`src/rtl/vga_seq_pkg.sv`:
```
// Shared opcodes, FSM state encoding and reset defaults for the VGA frame sequencer.
package vga_seq_pkg;

  localparam logic [2:0] OP_NOP        = 3'd0;
  localparam logic [2:0] OP_RUN        = 3'd1;
  localparam logic [2:0] OP_STOP       = 3'd2;
  localparam logic [2:0] OP_STEP       = 3'd3;
  localparam logic [2:0] OP_SET_SPEED  = 3'd4;
  localparam logic [2:0] OP_SET_MODE   = 3'd5;
  localparam logic [2:0] OP_SET_DIR    = 3'd6;
  localparam logic [2:0] OP_LOAD_PHASE = 3'd7;

  typedef enum logic {
    ST_RUN  = 1'b0,
    ST_STOP = 1'b1
  } seq_state_t;

  localparam seq_state_t RST_STATE = ST_RUN;
  localparam logic       RST_DIR   = 1'b0;

endpackage

```
`src/rtl/vga_frame_edge.sv`:
```
// Normalises vsync polarity and produces a one-clock frame-start pulse on
// the inactive-to-active transition, entirely in the pixel clock domain.
module vga_frame_edge
  import vga_seq_pkg::*;
#(
  parameter bit VSYNC_POL = 1'b1
) (
  input  logic clk,
  input  logic rst_n,
  input  logic vsync,
  output logic fs
);

  logic vsync_act_s;
  logic vsync_q_r;

  assign vsync_act_s = VSYNC_POL ? vsync : ~vsync;

  // previous-cycle copy of the active-high vsync
  always_ff @(posedge clk or negedge rst_n) begin
    if (!rst_n) begin
      vsync_q_r <= 1'b0;
    end else begin
      vsync_q_r <= vsync_act_s;
    end
  end

  assign fs = vsync_act_s & ~vsync_q_r;

endmodule

```
`src/rtl/vga_frame_sequencer.sv`:
```
// Frame-synchronous animation controller: one-entry command slot, RUN/STOP
// FSM, prescaler and phase/mode registers, all committed at frame start.
module vga_frame_sequencer
  import vga_seq_pkg::*;
#(
  parameter int PHASE_W   = 10,
  parameter int SPEED_W   = 3,
  parameter int MODE_W    = 2,
  parameter int VSYNC_POL = 1
) (
  input  logic               clk,
  input  logic               rst_n,
  input  logic               vsync,
  input  logic               cmd_valid,
  output logic               cmd_ready,
  input  logic [2:0]         cmd_op,
  input  logic [PHASE_W-1:0] cmd_arg,
  output logic [PHASE_W-1:0] phase,
  output logic [MODE_W-1:0]  mode,
  output logic               running,
  output logic               frame_tick
);

  localparam logic [PHASE_W-1:0] PHASE_ONE  = {{(PHASE_W-1){1'b0}}, 1'b1};
  localparam logic [SPEED_W-1:0] PRESC_ONE  = {{(SPEED_W-1){1'b0}}, 1'b1};
  localparam logic [SPEED_W-1:0] PRESC_ZERO = {SPEED_W{1'b0}};

  seq_state_t         state_r, state_nxt_s;
  logic               pend_vld_r;
  logic [2:0]         pend_op_r;
  logic [PHASE_W-1:0] pend_arg_r;
  logic [SPEED_W-1:0] speed_r, speed_nxt_s;
  logic [SPEED_W-1:0] presc_r, presc_nxt_s;
  logic               dir_r, dir_nxt_s;
  logic [PHASE_W-1:0] phase_r, phase_nxt_s;
  logic [MODE_W-1:0]  mode_r, mode_nxt_s;
  logic               tick_r, tick_nxt_s;
  logic               fs_s, accept_s, commit_s, advance_s;
  logic [2:0]         op_s;

  vga_frame_edge #(
    .VSYNC_POL (VSYNC_POL != 0)
  ) u_frame_edge (
    .clk   (clk),
    .rst_n (rst_n),
    .vsync (vsync),
    .fs    (fs_s)
  );

  // Accept and commit are mutually exclusive, so a command taken in the
  // frame-start cycle naturally waits for the following frame start.
  assign cmd_ready = ~pend_vld_r;
  assign accept_s  = cmd_valid & ~pend_vld_r;
  assign commit_s  = fs_s & pend_vld_r;
  assign op_s      = commit_s ? pend_op_r : OP_NOP;

  // one-entry pending command slot
  always_ff @(posedge clk or negedge rst_n) begin
    if (!rst_n) begin
      pend_vld_r <= 1'b0;
      pend_op_r  <= OP_NOP;
      pend_arg_r <= {PHASE_W{1'b0}};
    end else if (accept_s) begin
      pend_vld_r <= 1'b1;
      pend_op_r  <= cmd_op;
      pend_arg_r <= cmd_arg;
    end else if (commit_s) begin
      pend_vld_r <= 1'b0;
    end
  end

  // RUN/STOP state register
  always_ff @(posedge clk or negedge rst_n) begin
    if (!rst_n) begin
      state_r <= RST_STATE;
    end else begin
      state_r <= state_nxt_s;
    end
  end

  // frame-boundary decision: advance uses pre-commit state, speed and dir
  always_comb begin
    state_nxt_s = state_r;
    speed_nxt_s = speed_r;
    dir_nxt_s   = dir_r;
    presc_nxt_s = presc_r;
    phase_nxt_s = phase_r;
    mode_nxt_s  = mode_r;
    advance_s   = 1'b0;
    tick_nxt_s  = 1'b0;
    if (fs_s) begin
      if (state_r == ST_RUN) begin
        advance_s   = (presc_r == speed_r);
        presc_nxt_s = advance_s ? PRESC_ZERO : (presc_r + PRESC_ONE);
      end else begin
        advance_s = (op_s == OP_STEP);
      end
      if (advance_s) begin
        phase_nxt_s = dir_r ? (phase_r - PHASE_ONE) : (phase_r + PHASE_ONE);
      end else begin
        phase_nxt_s = phase_r;
      end
      case (op_s)
        OP_RUN: begin
          state_nxt_s = ST_RUN;
          presc_nxt_s = PRESC_ZERO;
        end
        OP_STOP:       state_nxt_s = ST_STOP;
        OP_SET_SPEED:  speed_nxt_s = pend_arg_r[SPEED_W-1:0];
        OP_SET_MODE:   mode_nxt_s  = pend_arg_r[MODE_W-1:0];
        OP_SET_DIR:    dir_nxt_s   = pend_arg_r[0];
        OP_LOAD_PHASE: begin
          phase_nxt_s = pend_arg_r;
          presc_nxt_s = PRESC_ZERO;
        end
        default: begin
          state_nxt_s = state_r;
        end
      endcase
      tick_nxt_s = (phase_nxt_s != phase_r) | (mode_nxt_s != mode_r);
    end else begin
      tick_nxt_s = 1'b0;
    end
  end

  // datapath registers
  always_ff @(posedge clk or negedge rst_n) begin
    if (!rst_n) begin
      speed_r <= PRESC_ZERO;
      presc_r <= PRESC_ZERO;
      dir_r   <= RST_DIR;
      phase_r <= {PHASE_W{1'b0}};
      mode_r  <= {MODE_W{1'b0}};
      tick_r  <= 1'b0;
    end else begin
      speed_r <= speed_nxt_s;
      presc_r <= presc_nxt_s;
      dir_r   <= dir_nxt_s;
      phase_r <= phase_nxt_s;
      mode_r  <= mode_nxt_s;
      tick_r  <= tick_nxt_s;
    end
  end

  assign phase      = phase_r;
  assign mode       = mode_r;
  assign frame_tick = tick_r;
  assign running    = (state_r == ST_RUN);

endmodule

```
`config.mk`:
```
export PLATFORM = ihp-sg13g2
export DESIGN_NAME = vga_frame_sequencer
export DESIGN_NICKNAME = d
export VERILOG_FILES = /design/src/rtl/vga_seq_pkg.sv /design/src/rtl/vga_frame_edge.sv /design/src/rtl/vga_frame_sequencer.sv
export SDC_FILE = /design/constraint.sdc
export NUM_CORES = 1
export LEC_CHECK = 0
export BUFFER_PORTS_ARGS = -buffer_cell sg13g2_buf_2
export CAP_MARGIN = 20
export CORE_UTILIZATION = 45
export DETAILED_ROUTE_END_ITERATION = 10
export HOLD_SLACK_MARGIN = 0.12
export MAX_ROUTING_LAYER = Metal4
export PLACE_DENSITY = 0.66
export SLEW_MARGIN = 40
export SYNTH_ARGS = -nofsm -noshare
export SYNTH_HDL_FRONTEND = slang
export SYNTH_SLANG_ARGS = --single-unit
export TNS_END_PERCENT = 50
```
`constraint.sdc`:
```
create_clock -name clk -period 1.6 [get_ports clk]
set_input_delay 0.24 -clock clk [delete_from_list [all_inputs] [get_ports clk]]
set_output_delay 0.24 -clock clk [all_outputs]
set_load 0.005 [all_outputs]
```
==> results of run 1 <==
[placed cells by master (no fill, tap or decap), types with 2 or more instances in the layout]
cell type / synthesis / layout
nand3b_1: 2 / 2
buf_2: 0 / 32
and2_1: 5 / 5
a21o_1: 10 / 10
nand3_1: 13 / 13
xnor2_1: 4 / 4
nor2b_1: 5 / 5
buf_1: 4 / 18
nor2_1: 19 / 19
nor3_1: 6 / 6
and3_1: 2 / 2
a21oi_1: 5 / 5
nor4_1: 3 / 3
xor2_1: 16 / 16
dfrbpq_1: 36 / 36
buf_4: 3 / 9
nand2_1: 12 / 12
nor2b_2: 2 / 2
mux2_1: 18 / 18
o21ai_1: 13 / 13
inv_1: 11 / 15
nand4_1: 10 / 10
a22oi_1: 16 / 16
[power by group through the flow]
stage               logic (mW)  registers [mW]  clock network (mW)
floorplan                0.582            1.83                   0
global placement         0.759            1.91                   0
detailed placement       0.775            1.91                   0
CTS                      0.780            1.90               0.443
global route             0.866            1.94               0.481
finish                   0.776            1.90               0.429
[worst max-delay path, cell delays in order]
cell,delay (ns)
dlygate4sd3_1,0.34
buf_2,0.08
nor2b_2,0.19
and3_1,0.27
buf_1,0.21
nor2_1,0.07
a21o_1,0.12
a22oi_1,0.08
[kinds of logic (layout without fill, tap and decap cells)]
group | after synthesis | count (layout) | share of synthesized area
AND/OR/NAND/NOR | 85 | 85 | 0.201
AO/OA/AOI/OAI | 44 | 44 | 0.119
flip-flops | 36 | 36 | 0.452
buffers and inverters | 24 | 75 | 0.0702
XOR/XNOR | 20 | 20 | 0.0744
multiplexers | 18 | 18 | 0.0837
[metal layers]
metal / part of all wire / global-route usage / vias up / wire length (um)
Metal2: 0.55 / 0.169 / 801 / 3970
Metal4: 0.033 / 0.000876 / 0 / 241
Metal1: - / - / 929 / -
Metal5: 0 / - / - / 0
Metal3: 0.42 / 0.0982 / 39 / 3070
[flip-flops by register name (all words and copies together) (netlist names)]
name,flops
pend_arg_r,10
presc_r,3
pend_op_r,3
phase,10
frame_tick,1
u_frame_edge.vsync_q_r,1
state_r,1
dir_r,1
mode,2
pend_vld_r,1
speed_r,3
[area by class of cell]
| cell class | count | area, um2 |
|---|---|---|
| Fill cell | 501 | 4130 |
| Timing Repair Buffer | 51 | 437 |
| Clock inverter | 4 | 21.8 |
| Sequential cell | 36 | 1760 |
| Clock buffer | 9 | 131 |
| Inverter | 11 | 59.9 |
| Multi-Input combinational cell | 167 | 1870 |
[through the flow]
step / std cells / hold WS [ns]
6_report: 278 / 0.180
2_1_floorplan: 227 / 0.272
3_3_place_gp: 264 / 0.320
5_1_grt: 278 / 0.164
4_1_cts: 278 / 0.165
3_5_place_dp: 264 / 0.323
[how the worst max path moves through the flow]
stage	from	to	cells past startpoint
finish	vsync	phase[7]	8
global placement	vsync	frame_tick	7
floorplan	vsync	phase[3]	7
global route	vsync	phase[7]	8
detailed placement	vsync	phase[7]	7
CTS	vsync	phase[0]	8
==> flow_summary.json, run 1 <==
{
  "period_share": 0.938,
  "core.rowCount": 24,
  "drv_fanout": 0,
  "postCtsSetupRepairBufs": 0,
  "post_cts_resized": 0,
  "leakage_nw": 274,
  "nWellTaps": 0,
  "setup_ws_ns": 0.0989,
  "drive_gt1_frac": 0.169,
  "drtIter0Drc": 115,
  "drcViolationCount": 0,
  "synth_area_leaders": "dfrbpq_1 (45%), mux2_1 (8.4%), xor2_1 (6.0%), a22oi_1 (4.4%), buf_8 (3.6%)",
  "finalHoldViolCount": 0,
  "final_nets": 293,
  "pwr-share-clk": 0.138,
  "area_growth_pct": 9.62,
  "slew_violations": 0,
  "syn_inst": 227,
  "max_freq_mhz": 666,
  "rsz0062_at_grt": "false",
  "ys_seq_elements": 36,
  "syn-mean-instance-area_um2": 17.2,
  "required_ns": 1.70,
  "grt_pass1_wl_um": 11400,
  "synthesis.area_um2": 3900,
  "syn-num-nets": 244,
  "crit_fanout": 8,
  "worst-r2r-setup-slack_ns": 0.30,
  "ys.flop_type": "dfrbpq_1",
  "cts.clk_slew.worst_paths_ns": 0.05,
  "grt_pass1_vias": 1820,
  "dr_total_vias": 1769,
  "die-area_um2": 16400,
  "r2r-end": "phase[7]",
  "peakVddDrop_v": 0.00405,
  "swShare": 0.271,
  "gr-usage-all-layers": 0.0902,
  "yosysMostFrequentCell": "dfrbpq_1",
  "regToRegStartpoint": "pend_op_r[1]",
  "arrival_ns": 1.60,
  "dp_slack_ns": 0.247,
  "ys_top_cells_by_count": "dfrbpq_1 (36), nor2_1 (19), mux2_1 (18), a22oi_1 (16), xor2_1 (16)",
  "numPortBuffers": 31,
  "cap_violations": 0,
  "power.density_nw_per_um2": 727,
  "min_period_ns": 1.50,
  "die_y_um": 128,
  "grt_max_degree": 9,
  "hpwl_um": 5550,
  "fp.dieW_um": 128,
  "place.gp.congestion": 0.575,
  "root_buffer": "buf_4",
  "cts_buffer_depth": 2,
  "drt_wl_total_um": 7290,
  "pwr-share-seq": 0.613,
  "antennaDiodeCount": 0,
  "cts_hold_buf": 1,
  "synth_seq_area_share": 0.452,
  "min-delay-start": "cmd_op[2]",
  "post_dp_cell_area_um2": 4110,
  "combinationalPowerShare": 0.250,
  "hold-path-cell-count": 3,
  "via_per_inst": 6.36,
  "synth_top_area_frac": 0.452,
  "antenna_found_initial": 0,
  "start_util": 0.464,
  "ios": 32,
  "final_core_util": 0.509,
  "cts_tree": "done",
  "globalRouteOverflowTotal": 0,
  "cts_sinks": 36,
  "finClkSkew_ns": 0.00722,
  "cts_buffers": 9,
  "cp-end-kind": "flip-flop",
  "worst-slew-pin-transition_ns": 0.256,
  "p_sw_mw": 0.844,
  "cts.htree.levels": 3,
  "ant_nets": 0,
  "relSlewSlack": 0.898,
  "drt_first_pass_iters": 4,
  "power_mw": 3.11,
  "wl_per_cell_um": 26.2,
  "coreArea_um2": 8400,
  "startpoint_type": "input port",
  "setup_viol": 0,
  "clock_latency_ns": 0.23,
  "critical_path_class": "input port to flip-flop",
  "ff2ff_path_depth": 6,
  "outcome": "complete, no violations",
  "synth.distinct_cells": 29,
  "hold_class": "input port to flip-flop",
  "synth_top_area_cell": "dfrbpq_1",
  "yosys_warnings": 1,
  "fin_tns_setup_ns": 0,
  "power.internal_mw": 2.26,
  "final_area_um2": 4280,
  "holdPathEnd": "pend_op_r[2]"
}
Note: power is estimated with default switching activity, not from simulation.
==> inputs of run 2 (changes only) <==
--- a/config.mk
+++ b/config.mk
@@ -5,13 +5,14 @@
 export SDC_FILE = /design/constraint.sdc
 export NUM_CORES = 1
 export LEC_CHECK = 0
+export ABC_CLOCK_PERIOD_IN_PS = 1300
 export BUFFER_PORTS_ARGS = -buffer_cell sg13g2_buf_2
 export CAP_MARGIN = 20
-export CORE_UTILIZATION = 45
+export CORE_UTILIZATION = 50
 export DETAILED_ROUTE_END_ITERATION = 10
 export HOLD_SLACK_MARGIN = 0.12
 export MAX_ROUTING_LAYER = Metal4
-export PLACE_DENSITY = 0.66
+export PLACE_DENSITY = 0.75
 export SLEW_MARGIN = 40
 export SYNTH_ARGS = -nofsm -noshare
 export SYNTH_HDL_FRONTEND = slang
==> constraint.sdc (replaced) <==
create_clock -name clk -period 1.3 [get_ports clk]
set_input_delay 0.195 -clock clk [delete_from_list [all_inputs] [get_ports clk]]
set_output_delay 0.195 -clock clk [all_outputs]
set_load 0.005 [all_outputs]
==> flow_summary.json, run 2 (same netlist as run 1, synthesis figures left out) <==
{
  "outcome": "complete, no violations",
  "max_freq_mhz": 842,
  "period_share": 0.914,
  "cts_tree": "done",
  "fp.dieW_um": 123,
  "num-fill-cells": 415,
  "cts.htree.levels": 3,
  "grt_max_degree": 9,
  "globalRouteOverflowTotal": 0,
  "gr-usage-all-layers": 0.0914,
  "slowest_delay_ns": 0.24,
  "startpoint_type": "flip-flop",
  "setup_ws_ns": 0.112,
  "critPathSlowestCell": "dfrbpq_1",
  "setup_viol": 0,
  "grt_pass1_vias": 1855,
  "worst-slew-pin-transition_ns": 0.292,
  "post_dp_cell_area_um2": 4170,
  "finalHoldViolCount": 0,
  "root_buffer": "buf_4",
  "fin_tns_setup_ns": 0,
  "die-area_um2": 15200,
  "final_nets": 300,
  "pwr-share-clk": 0.135,
  "rsz0062_at_grt": "false",
  "power.internal_mw": 2.80,
  "drcViolationCount": 0,
  "final_common_cell": "dfrbpq_1",
  "swShare": 0.269,
  "wl_per_cell_um": 23.9,
  "final_core_util": 0.570,
  "dr_total_vias": 1780,
  "arrival_ns": 1.29,
  "area_growth_pct": 11.6,
  "critical_path_class": "flip-flop to flip-flop",
  "holdWs_ns": 0.154,
  "die_y_um": 123,
  "min_period_ns": 1.19,
  "dp_slack_ns": 0.114,
  "combinationalPowerShare": 0.266,
  "drv_fanout": 0,
  "drt_first_pass_iters": 4,
  "antenna_found_initial": 0,
  "slew_violations": 0,
  "leakage_nw": 229,
  "start_util": 0.511,
  "finClkSkew_ns": 0.00478,
  "p_sw_mw": 1.03,
  "crit_fanout": 8,
  "antennaDiodeCount": 0,
  "grt_pass1_wl_um": 11300,
  "numPortBuffers": 31,
  "core.rowCount": 23,
  "cts_buffers": 9,
  "drtIter0Drc": 108,
  "nWellTaps": 0,
  "hold_class": "input port to flip-flop",
  "cap_violations": 0,
  "cts_buffer_depth": 2,
  "place.gp.congestion": 0.584,
  "drive_gt1_frac": 0.172,
  "required_ns": 1.40,
  "cts.clk_slew.worst_paths_ns": 0.04,
  "final_cell_mix": "dfrbpq_1 (36), buf_2 (33), buf_1 (22)",
  "power.density_nw_per_um2": 881,
  "relSlewSlack": 0.884,
  "ant_nets": 0,
  "drt_wl_total_um": 6820,
  "peakVddDrop_v": 0.00534,
  "pwr-share-seq": 0.598,
  "cp-end-kind": "flip-flop",
  "clock_latency_ns": 0.23,
  "ios": 32,
  "via_per_inst": 6.25,
  "cts_sinks": 36,
  "hpwl_um": 5230,
  "crit_chain": "xnor2_1 > nand4_1 > buf_1 > a21oi_1 > a21o_1 > a22oi_1",
  "final_area_um2": 4360,
  "coreArea_um2": 7640
}
[run 2: per-stage QoR]
stage / total power, mW / std cells
final: 3.84 / 285
after global routing: 4.06 / 285
after CTS: 3.85 / 285
after detailed placement: 3.32 / 270
after global placement: 3.30 / 270
after floorplan: 2.97 / 227
[run 2: routing by layer]
metal	global-route usage	up-vias	routed length, um
Metal1	-	946	-
Metal3	0.109	45	3190
Metal5	-	-	0
Metal2	0.157	789	3430
Metal4	0.00246	0	201
[run 2: what timing repair did]
item	CTS	global route
hold buffers	2	0
gates resized for setup	0	1
setup endpoints to repair	0	2
setup buffers	0	0
endpoints found under the hold margin	2	0
[run 2: final timing paths]
path	from	endpoint	slack, ns	depth (start not counted)
setup / recovery	presc_r[0]	phase[3]	0.11	6
hold / removal	cmd_arg[3]	pend_arg_r[3]	0.15	2
setup reg to reg	presc_r[0]	phase[3]	0.11	6
hold reg to reg	speed_r[1]	speed_r[1]	0.33	1
max in group asynchronous	rst_n	phase[6]	0.81	2
min in group asynchronous	rst_n	pend_op_r[2]	0.20	1
[run 2: critical path, delay by kind of cell (launching register included)]
kind	cells	cell delay [ns]
simple gates	1	0.17
xor+xnor	1	0.12
compound gates	3	0.35
buf+inv	1	0.19
flops	1	0.24
[run 2: power groups by stage]
stage / logic (mW) / registers, mW / clock network, mW
2_1_floorplan: 0.717 / 2.25 / 0
3_3_place_gp: 0.991 / 2.31 / 0
3_5_place_dp: 1.01 / 2.31 / 0
4_1_cts: 1.02 / 2.30 / 0.532
5_1_grt: 1.13 / 2.34 / 0.583
6_report: 1.02 / 2.30 / 0.520
[run 2: final cells by class]
type / instances / area, um2 / area share
sequential: 36 / 1760 / 0.405
multi-input combinational: 167 / 1870 / 0.428
clock inverter: 4 / 21.8 / 0.00500
inverter: 11 / 59.9 / 0.0137
timing repair buffer: 58 / 515 / 0.118
clock buffer: 9 / 131 / 0.0300
